===== src/rtl/prop_plug_tx.sv =====
// prop_plug_tx: host-side Prop Plug emulator.
// Pulses the target's active-low reset and waits out the boot window. It then
// sends bytes from a valid/ready stream as 8N1 frames on the P31 serial line.
// Optional feature macro: PROPPLUG_RESET_EN enables the target reset/boot-wait
// sequencing. Without it the block is a plain 8N1 transmitter.
module prop_plug_tx #(
  parameter int unsigned BAUD_DIV         = 1389,
  parameter int unsigned RES_CYCLES       = 1600000,
  parameter int unsigned BOOT_WAIT_CYCLES = 16000000
) (
  input  logic       clock,
  input  logic       resn,
  input  logic       reset_req,
  input  logic [7:0] tx_data,
  input  logic       tx_valid,
  output logic       tx_ready,
  output logic       tx,
  output logic       target_resn,
  output logic       busy
);

  localparam int unsigned BAUD_W = (BAUD_DIV > 2) ? $clog2(BAUD_DIV) : 1;
  localparam logic [BAUD_W-1:0] BAUD_LAST = BAUD_W'(BAUD_DIV - 1);

`ifdef PROPPLUG_RESET_EN
  localparam int unsigned DLY_MAX = (RES_CYCLES > BOOT_WAIT_CYCLES) ? RES_CYCLES : BOOT_WAIT_CYCLES;
  localparam int unsigned DLY_W   = (DLY_MAX > 1) ? $clog2(DLY_MAX) : 1;
  localparam logic [DLY_W-1:0] RES_LAST  = DLY_W'(RES_CYCLES - 1);
  localparam logic [DLY_W-1:0] BOOT_LAST = DLY_W'(BOOT_WAIT_CYCLES - 1);

  typedef enum logic [2:0] {
    S_IDLE, S_RESET, S_BOOT_WAIT, S_START, S_DATA, S_STOP
  } state_t;
`else
  typedef enum logic [1:0] {
    S_IDLE, S_START, S_DATA, S_STOP
  } state_t;
`endif

  state_t            state_q, state_d;
  logic [BAUD_W-1:0] baud_q, baud_d;
  logic [7:0]        shift_q, shift_d;
  logic [2:0]        idx_q, idx_d;
  logic              tx_q, tx_d;

`ifdef PROPPLUG_RESET_EN
  logic [DLY_W-1:0]  dly_q, dly_d;
  logic              target_resn_q, target_resn_d;
`else
  logic              unused_reset_req;
  assign unused_reset_req = reset_req;
`endif

  // Handshake and status are decoded straight from the current state
`ifdef PROPPLUG_RESET_EN
  assign tx_ready    = (state_q == S_IDLE) && !reset_req;
  assign target_resn = target_resn_q;
`else
  assign tx_ready    = (state_q == S_IDLE);
  assign target_resn = 1'b1;
`endif
  assign busy = (state_q != S_IDLE);
  assign tx   = tx_q;

  // Next-state, counter and output computation
  always_comb begin
    state_d = state_q;
    baud_d  = baud_q;
    shift_d = shift_q;
    idx_d   = idx_q;
    tx_d    = 1'b1;
`ifdef PROPPLUG_RESET_EN
    dly_d         = dly_q;
    target_resn_d = 1'b1;
`endif
    case (state_q)
      S_IDLE: begin
        if (tx_valid && tx_ready) begin
          state_d = S_START;
          baud_d  = BAUD_LAST;
          shift_d = tx_data;
        end
      end
      S_START: begin
        tx_d = 1'b0;
        if (baud_q == '0) begin
          state_d = S_DATA;
          baud_d  = BAUD_LAST;
          idx_d   = '0;
        end else begin
          baud_d = baud_q - 1'b1;
        end
      end
      S_DATA: begin
        tx_d = shift_q[0];
        if (baud_q == '0) begin
          baud_d  = BAUD_LAST;
          shift_d = {1'b0, shift_q[7:1]};
          idx_d   = idx_q + 3'd1;
          if (idx_q == 3'd7) state_d = S_STOP;
        end else begin
          baud_d = baud_q - 1'b1;
        end
      end
      S_STOP: begin
        if (baud_q == '0) state_d = S_IDLE;
        else              baud_d  = baud_q - 1'b1;
      end
`ifdef PROPPLUG_RESET_EN
      S_RESET: begin
        if (dly_q == '0) begin
          state_d = S_BOOT_WAIT;
          dly_d   = BOOT_LAST;
        end else begin
          dly_d = dly_q - 1'b1;
        end
      end
      S_BOOT_WAIT: begin
        if (dly_q == '0) state_d = S_IDLE;
        else             dly_d   = dly_q - 1'b1;
      end
`endif
      default: state_d = S_IDLE;
    endcase
`ifdef PROPPLUG_RESET_EN
    // A request from any state (re)starts the full reset pulse. The outputs
    // are taken from the next state here, so an aborted frame releases the
    // line and the target reset asserts on the very edge that sees the request.
    if (reset_req) begin
      state_d = S_RESET;
      dly_d   = RES_LAST;
      tx_d    = 1'b1;
    end
    target_resn_d = (state_d != S_RESET);
`endif
  end

  // State, counters and registered line outputs
  always_ff @(posedge clock or negedge resn) begin
    if (!resn) begin
      state_q <= S_IDLE;
      baud_q  <= '0;
      shift_q <= '0;
      idx_q   <= '0;
      tx_q    <= 1'b1;
`ifdef PROPPLUG_RESET_EN
      dly_q         <= '0;
      target_resn_q <= 1'b1;
`endif
    end else begin
      state_q <= state_d;
      baud_q  <= baud_d;
      shift_q <= shift_d;
      idx_q   <= idx_d;
      tx_q    <= tx_d;
`ifdef PROPPLUG_RESET_EN
      dly_q         <= dly_d;
      target_resn_q <= target_resn_d;
`endif
    end
  end

endmodule


===== config.mk =====
export PLATFORM = ihp-sg13g2
export DESIGN_NAME = prop_plug_tx
export DESIGN_NICKNAME = d
export VERILOG_FILES = /design/src/rtl/prop_plug_tx.sv
export SDC_FILE = /design/constraint.sdc
export NUM_CORES = 1
export LEC_CHECK = 0
export BUFFER_PORTS_ARGS = -buffer_cell sg13g2_buf_2
export CAP_MARGIN = 40
export CORE_ASPECT_RATIO = 1.25
export CORE_MARGIN = 24
export CORE_UTILIZATION = 30
export CTS_BUF_LIST = sg13g2_buf_8
export DETAILED_ROUTE_END_ITERATION = 6
export PLACE_DENSITY_LB_ADDON = 0.1
export SYNTH_ARGS = -nofsm -noshare
export SYNTH_HDL_FRONTEND = slang
export SYNTH_SLANG_ARGS = --single-unit

===== constraint.sdc =====
create_clock -name clock -period 1.59 [get_ports clock]
set_input_delay 0.0795 -clock clock [delete_from_list [all_inputs] [get_ports clock]]
set_output_delay 0.0795 -clock clock [all_outputs]
set_load 0.01 [all_outputs]

Word level (Yosys, flattened, before mapping)
Index checks and enable logic that the tools add are counted.
{ "totals": {"reg_bits": 25, "in_bits": 12, "out_inout_bits": 4} }
{ "op_classes": {"n_addsub": 2, "n_eq_ne": 10, "mux": 17, "reduce_logical": 11} }
{ "ops": {"columns": ["operator", "count"], "rows": [
  ["$mux 11", 3],
  ["$pmux 11 s3", 1],
  ["$mux 8", 2],
  ["$pmux 8 s2", 1],
  ["$logic_not 11->1", 1],
  ["$sub 11x1->11 const B", 1],
  ["$mux 2", 5],
  ["$ne 2x2->1 const B", 5],
  ["$pmux 2 s4", 1],
  ["$mux 3", 2],
  ["$pmux 3 s2", 1],
  ["$reduce_and 3->1", 2],
  ["$reduce_bool 2->1", 3],
  ["$reduce_and 5->1", 1],
  ["$eq 2x2->1 const B", 2],
  ["$add 3x1->3 const B", 1],
  ["$eq 3x3->1 const B", 1],
  ["$eq 2x1->1 const B", 1],
  ["$logic_not 2->1", 1],
  ["$ne 2x1->1 const B", 1],
  ["$pmux 1 s2", 1],
  ["$reduce_and 2->1", 1],
  ["$reduce_or 2->1", 1],
  ["$logic_and 1x1->1", 1]
]} }

Depth between registers and ports, before layout
Gate-level depths: netlist of the first run.
{ "logic_depth": {"ltp_word": 4, "ltp_mapped": 6, "mapped_depth_nobuf": 5} }

Least setup slack after synthesis of the first run
No wires, ideal clock.
{ "synth_path": {"path_type": "register to register", "startpoint": "register baud_q[0]", "endpoint": "register shift_q[0]", "setup_ps": 138, "t_arrival_ps": 1004, "setup_slack_ps": 448, "path_stages_with_launch": 7, "n_path_buf": 2, "cell_sequence": "dfrbpq_1 > or4_1 > buf_4 > nor4_2 > buf_8 > a21oi_2 > a221oi_1"} }
{ "synth_between": {"elab_chain_cells": 3} }
{ "synth_rtl": {"columns": ["item", "line", "text"], "rows": [
  ["start: declaration", "41", "logic [BAUD_W-1:0] baud_q, baud_d;"],
  ["start signal: assignment", "152", "baud_q <= baud_d;"],
  ["$logic_not 11->1", "96", "if (baud_q == '0) begin"],
  ["$ne 2x2->1 (no line)", null, null],
  ["$reduce_and 3->1 (no line)", null, null],
  ["end signal: assignment", "153", "shift_q <= shift_d;"],
  ["end: declaration", "42", "logic [7:0] shift_q, shift_d;"]
]} }
No other way between the ends.
A chain may end at the register's enable or synchronous reset.

Worst setup path after layout of the first run
{ "layout_path": {"startpoint": "register baud_q[0]", "endpoint": "register state_q[0]"} }
{ "layout_between": {"elab_chain_cells": 3} }
{ "layout_rtl": {"columns": ["item", "line", "text"], "rows": [
  ["$logic_not 11->1 (*)", "86, 96, 106", null],
  ["$ne 2x2->1 (no line)", null, null],
  ["$reduce_and 5->1 (no line) (*)", null, null],
  ["end signal: assignment", "151", "state_q <= state_d;"],
  ["end: declaration", "40", "state_t state_q, state_d;"]
]} }
Every way passes the cells marked *; elsewhere a longest branch is shown, timed or not.

==> reports/results.txt, run 1 <==
well tap count: 0
Clock Power Share: 0.333
diode count: 0
Yosys reg bits: 25
status: finished clean
Clk pin slew, worst setup/hold paths: 30 ps
Placer Congestion: 0.476
Num CTS Buffers: 5
PwrDens: 449 nW/um2
share of layout cells above drive strength 1: 0.144
post_cts resized: 0
Net Sw Frac: 0.148
crit path capture type: flop
Post-DP Area: 2580 um2
Starting Density: 0.312
Crit Path Class: flop to flop
clk sinks: 25
die height: 150 um
Final Hold Vio Count: 0
worst-path maximum fanout: 6
startpoint types: flop
top_reg_cell synth: dfrbpq_1
DRT antenna net count: 0
Reg2Reg Depth: 5
max-fanout violation count: 0
CORE AREA: 7970 um2
NetSw: 0.180 mW
TNS Setup: 0 ps
Worst-Skew Late Latency: 150 ps
VDD IR max: 5.17 mV
GRT Total Usage: 0.0353
Flop pwr share: 0.650
fin. max-slew vios: 0
unrepaired setup endpoints after global routing: false
wire per inst: 25.6 um
YS warnings: 1
I/O Buffers: 13
row cnt: 26
remaining global-route overflow: 0
Hold Path Cell Cnt: 3
Final min period: 1360 ps
IO Pins: 16
Worst-Margin Slew: 350 ps
Cells after Synth: 154
leakage: 336 nW
Root Driver: buf_8
vias in the first global route: 1,123
Avg Vias per Cell: 6.23
Max H-tree Level: 2
number of max-cap violations: 0
hold crit path type: primary input to flop
CTS tree: done
Syn Std Cell Area: 2490 um2
clock buffer depth: 2
final worst setup slack: 230 ps
Layout area overhead: 9.12%
initial antenna violation count: 0
post-synthesis sequential area ratio: 0.492
Netlist cell types: 32
Slew HR: 0.861
initial detailed-routing violation count: 65
dpl ws: 202 ps
Nets: 191
final instance area: 2710 um2
Power, Total: 1.22 mW
Setup-failing EPs final: 0
total internal power: 1.04 mW
crit path DAT: 1380 ps
Die W: 129 um
Multi-input gate area: 1040 um2
WL final: 4610 um
commonest non-fill, non-tap cells in the layout: dfrbpq_1 (25), inv_1 (17), o21ai_1 (15), nor2_1 (15), buf_2 (14)
DR pass1 iterations: 4
DR vias: 1,122
Die ar.: 19,400 um2
register area: 1220 um2
clk_skew: 2.70 ps
DP Wirelength: 3320 um
final worst-path cycle share: 0.856
Remaining DRCs: 0
Gate power share: 0.016
setup bufs post-CTS: 0
CP Data Required Time: 1610 ps
Synth Area per Inst: 16.2 um2
largest net degree at the start of global routing: 9
hold_buf cts: 0
Net Count, Synth: 166
first-pass GRT wire length: 7240 um
highest clock rate: 735 MHz
Fill cells: 540
commonest non-fill, non-tap cell in the layout: dfrbpq_1
sequential cells by signal, summed over array words and instances (netlist names):
name	cells
state_q	2
tx	1
baud_q	11
idx_q	3
shift_q	8
cell usage after synthesis (2+ instances only):
cell type / number / area [um2]
nand2b_1: 4 / 36.3
buf_8: 2 / 47.2
a21o_1: 4 / 50.8
a22oi_1: 5 / 54.2
a221oi_1: 8 / 116
nand4_1: 2 / 21.8
a21oi_1: 6 / 54.4
dfrbpq_1: 25 / 1220
and2_1: 4 / 36.3
buf_1: 2 / 14.5
inv_1: 14 / 76.2
o21ai_1: 15 / 136
or4_1: 5 / 72.6
nand2_1: 12 / 87.1
nor2_1: 15 / 109
buf_4: 4 / 58.1
nor3_1: 9 / 81.6
or2_2: 2 / 21.8
nand3_1: 3 / 27.2
kinds of logic (layout without fill, tap and decap cells):
family          count (synthesis)  in the layout  synth area share
simple gates                   62             62             0.229
compound gates                 39             39             0.171
flops                          25             25             0.492
buf+inv                        24             50            0.0853
xor+xnor                        2              2            0.0117
other cells                     1              1           0.00292
mux                             1              1           0.00729
layout make-up:
cell class | instances | area share
clock buffer | 5 | 0.0434
sequential | 25 | 0.451
multi-input combinational | 104 | 0.384
clock inverter | 3 | 0.00602
tie | 1 | 0.00267
timing repair buffer | 27 | 0.0816
inverter | 15 | 0.0307
power groups by stage:
stage          Sequential [mW]  Combinational (mW)  Clock (mW)
2_1_floorplan            0.800            0.000945           0
3_3_place_gp             0.800              0.0197           0
3_5_place_dp             0.800              0.0202           0
4_1_cts                  0.792              0.0202       0.422
5_1_grt                  0.792              0.0222       0.447
6_report                 0.793              0.0197       0.406
worst max-delay path, cell delays in order (launching register included):
cell	delay [ps]
dfrbpq_1	210
or4_1	240
nor4_2	330
buf_1	220
nand4_1	140
a22oi_1	100
worst paths after layout:
kind | start | to | slack [ps]
worst max-delay path | baud_q[0] | state_q[0] | 230
worst min-delay path | tx_data[2] | shift_q[2] | 120
worst max register to register | baud_q[0] | state_q[0] | 230
worst min register to register | shift_q[0] | tx | 290
max in group asynchronous | resn | baud_q[3] | 970
min in group asynchronous | resn | shift_q[2] | 180
routing by layer:
metal / vias up / wire length (um) / part of all wire / global-route usage
Metal4: 0 / 65 / 0.014 / 0
Metal3: 16 / 2120 / 0.46 / 0.0574
Metal2: 498 / 2430 / 0.53 / 0.0868
Metal5: - / 0 / 0 / 0
Metal1: 608 / - / - / -
through the flow:
stage	hold WS (ps)	utilization	cells
after floorplan	177	-	154
after global placement	265	0.324	172
after detailed placement	268	0.324	172
after CTS	108	0.340	180
after global routing	110	0.340	180
final	117	0.340	180
Power figures use the tool's default switching activity.
==> inputs of run 2 (changes only) <==
CORE_ASPECT_RATIO = default   (was 1.25)
CORE_UTILIZATION = 53   (was 30)
==> reports/results.txt, run 2 (same netlist as run 1, synthesis figures left out) <==
worst reg-to-reg setup slack: 240 ps
Power, Total: 1.20 mW
row cnt: 17
leakage: 117 nW
worst-path maximum fanout: 7
Setup crit start: baud_q[0]
highest clock rate: 743 MHz
share of layout cells above drive strength 1: 0.146
Setup-failing EPs final: 0
r2r startpoint: baud_q[0]
Worst-Skew Late Latency: 140 ps
DR vias: 1,120
startpoint types: flop
unrepaired setup endpoints after global routing: false
Post-DP Area: 2570 um2
die height: 117 um
max reg flops: 11
initial detailed-routing violation count: 90
CTS tree: done
worst path cell trace: or4_1, buf_1, or4_1, nor2_2, a221oi_1
final worst-path cycle share: 0.846
DRT antenna net count: 0
VDD IR max: 2.87 mV
PwrDens: 445 nW/um2
Biggest register: baud_q
Crit path max-delay family: simple AND/OR/NAND/NOR gates
Largest regs: baud_q (11), shift_q (8), idx_q (3)
worst hold start: tx_data[4]
clk sinks: 25
hold crit path type: primary input to flop
number of max-cap violations: 0
post_cts resized: 0
CP most frequent cell: or4_1
Slew HR: 0.832
Reg2Reg Depth: 5
Avg Vias per Cell: 6.29
Die W: 117 um
max-fanout violation count: 0
Die ar.: 13,600 um2
worst min-delay path endpoint: shift_q[4]
Remaining DRCs: 0
Max H-tree Level: 2
fin. max-slew vios: 0
fin cells: 178
commonest non-fill, non-tap cells in the layout: dfrbpq_1 (25), inv_1 (17), o21ai_1 (15), nor2_1 (15), buf_2 (14)
DR pass1 iterations: 4
Crit Path Class: flop to flop
I/O Buffers: 13
commonest non-fill, non-tap cell in the layout: dfrbpq_1
Fill cells: 249
Clk pin slew, worst setup/hold paths: 30 ps
first-pass GRT wire length: 7010 um
Fin Hold WS: 124 ps
clock buffer depth: 2
final worst setup slack: 245 ps
Hold Path Cell Cnt: 3
diode count: 0
Placed Cells: 170
worst flop-to-flop path endpoint: shift_q[3]
setup bufs post-CTS: 0
hold_buf cts: 0
crit path capture type: flop
IO Pins: 16
CORE AREA: 4380 um2
clk_skew: 3.52 ps
wire per inst: 22.8 um
Root Driver: buf_8
status: finished clean
Num CTS Buffers: 5
Placer Congestion: 0.479
final instance area: 2700 um2
GRT Total Usage: 0.0453
crit-path max cell delay: 320 ps
Final Core Density: 0.616
crit path buf inv count: 1
CP Data Required Time: 1590 ps
largest net degree at the start of global routing: 9
Layout area overhead: 8.53%
dpl ws: 247 ps
WL final: 4060 um
Final Hold Vio Count: 0
remaining global-route overflow: 0
Starting Density: 0.568
DP Wirelength: 3110 um
well tap count: 0
Nets: 189
crit path DAT: 1350 ps
initial antenna violation count: 0
TNS Setup: 0 ps
vias in the first global route: 1,158
Final min period: 1350 ps
Worst-Margin Slew: 422 ps
Critical-path top delay cell: or4_1
==> run 2: cell count changes in the layout (fill, tap and decap cells not counted), sizes merged <==
cell and delta:
buf -2
==> run 2: routing by layer <==
layer,share of wire,global-route usage,wire length (um)
Metal2,0.53,0.116,2140
Metal3,0.45,0.0704,1830
Metal4,0.021,0,85
Metal5,0,0,0
==> run 2: how the worst max path moves through the flow <==
stage / slack, ps / end / cells past startpoint
2_1_floorplan: 450 / shift_q[0] / 6
3_3_place_gp: 280 / state_q[0] / 5
3_5_place_dp: 250 / shift_q[3] / 5
4_1_cts: 230 / shift_q[3] / 5
5_1_grt: 120 / shift_q[1] / 4
6_report: 240 / shift_q[3] / 5
==> run 2: final cells by class <==
type	count	area (um2)	area share
clock inverters	3	16.3	0.00605
clock buffers	5	118	0.0437
repair buffers	25	207	0.0766
flip-flops and latches	25	1220	0.454
tie cells	1	7.26	0.00269
inverters	15	83.5	0.0309
multi-input cells	104	1040	0.386
==> run 2: power breakdown <==
part	total (mW)	switching (mW)	internal (mW)
registers	0.793	0	0.793
logic	0.0182	0.0109	0.00727
clock network	0.391	0.154	0.238
total	1.20	0.164	1.04
==> run 2: worst register-to-register path, stage delays in order (launching register included) <==
cell and delay [ps]:
dfrbpq_1 220, or4_1 240, buf_1 130, or4_1 320, nor2_2 170, a221oi_1 130
==> inputs of run 3 (changes only) <==
clock period = 1.3 ns   (was 1.59 ns; I/O delays follow)
==> reports/results.txt, run 3 (same netlist as run 1, synthesis figures left out) <==
status: finished clean
GRT Total Usage: 0.0444
Fill cells: 233
Clk pin slew, worst setup/hold paths: 30 ps
register area: 1220 um2
DP Wirelength: 3100 um
Max H-tree Level: 2
startpoint types: flop
IO Pins: 16
NetSw: 0.209 mW
clk sinks: 25
leakage: 113 nW
Die W: 117 um
PwrDens: 530 nW/um2
wire per inst: 21.8 um
Avg Vias per Cell: 6.33
crit path capture type: flop
max reg flops: 11
remaining global-route overflow: 0
Remaining DRCs: 0
Crit Path Class: flop to flop
CTS tree: done
diode count: 0
Clock Power Share: 0.329
max-fanout violation count: 0
commonest non-fill, non-tap cell in the layout: dfrbpq_1
first-pass GRT wire length: 6800 um
initial antenna violation count: 0
Num CTS Buffers: 5
Worst-Margin Slew: 254 ps
Setup-failing EPs final: 0
Gate power share: 0.015
unrepaired setup endpoints after global routing: false
VDD IR max: 6.55 mV
largest net degree at the start of global routing: 9
final instance area: 2790 um2
number of max-cap violations: 0
DRT antenna net count: 0
share of layout cells above drive strength 1: 0.147
Starting Density: 0.568
Biggest register: baud_q
Slew HR: 0.899
DR vias: 1,203
initial detailed-routing violation count: 91
well tap count: 0
Layout area overhead: 12.2%
Flop pwr share: 0.656
CORE AREA: 4380 um2
I/O Buffers: 13
Final min period: 1190 ps
final worst-path cycle share: 0.913
hold crit path type: primary input to flop
highest clock rate: 842 MHz
die height: 117 um
DR pass1 iterations: 4
fin cells: 190
commonest non-fill, non-tap cells in the layout: dfrbpq_1 (25), buf_1 (21), inv_1 (17)
Nets: 201
Post-DP Area: 2630 um2
total internal power: 1.27 mW
worst-path maximum fanout: 6
Multi-input gate area: 1040 um2
Placer Congestion: 0.479
CP Data Required Time: 1330 ps
Root Driver: buf_8
Largest regs: baud_q (11), shift_q (8), idx_q (3)
crit path DAT: 1210 ps
Placed Cells: 179
clock buffer depth: 2
WL final: 4140 um
Net Sw Frac: 0.141
hold_buf cts: 0
vias in the first global route: 1,136
TNS Setup: 0 ps
Die ar.: 13,600 um2
Final Hold Vio Count: 0
Worst-Skew Late Latency: 150 ps
fin. max-slew vios: 0
clk_skew: 2.40 ps
row cnt: 17
-- run 3: changes by cell type in the layout (fill, tap and decap cells not counted), sizes merged --
| cell | change |
|---|---|
| buf | +12 |
-- run 3: cell type report --
type,count,area share
Multi-Input combinational cell,104,0.374
Clock inverter,3,0.00585
Sequential cell,25,0.439
Clock buffer,5,0.0423
Timing Repair Buffer,37,0.107
Tie cell,1,0.00260
Inverter,15,0.0299
-- run 3: metrics by stage --
step	hold WS, ps	setup slack (ps)	total power [mW]	util
2_1_floorplan	162	158	0.980	-
3_3_place_gp	248	99.1	1.00	0.601
3_5_place_dp	253	99.1	1.00	0.601
4_1_cts	98.4	86.2	1.49	0.631
5_1_grt	101	27.2	1.52	0.637
6_report	104	113	1.48	0.637
-- run 3: timing repair --
action | 4_1_cts | 5_1_grt
setup buffers | 0 | 3
gates resized for setup | 0 | 2
endpoints found under the setup margin | 0 | 2
-- run 3: final timing paths --
kind                       startpoint         end  slack [ps]  cells past startpoint
max                         baud_q[5]    idx_q[1]         110                      6
min                        tx_data[1]  shift_q[1]         100                      3
max reg2reg                 baud_q[5]    idx_q[1]         110                      6
min reg2reg                shift_q[0]          tx         290                      1
max in group asynchronous        resn  shift_q[1]         850                      2
min in group asynchronous        resn  shift_q[4]         130                      1
-- run 3: worst max-delay path, cell delays in order (launching register included) --
cell,delay [ps]
dfrbpq_1,180
or4_1,240
buf_1,130
or4_1,230
buf_2,120
o21ai_1,110
nand2_1,60
-- run 3: routing by layer --
layer   wire [um]  part of all wire  vias to the layer above  global-route usage
Metal3       1920              0.46                       36              0.0715
Metal2       2110              0.51                      535               0.111
Metal1          -                 -                      630                   -
Metal5          5            0.0012                        -                   0
Metal4        105             0.025                        2                   0
-- run 3: power groups by stage --
stage          Sequential (mW)  Combinational (mW)  Clock [mW]
2_1_floorplan            0.979             0.00115           0
3_3_place_gp             0.978              0.0224           0
3_5_place_dp             0.978              0.0232           0
4_1_cts                  0.969              0.0233       0.495
5_1_grt                  0.969              0.0257       0.527
6_report                 0.970              0.0229       0.486
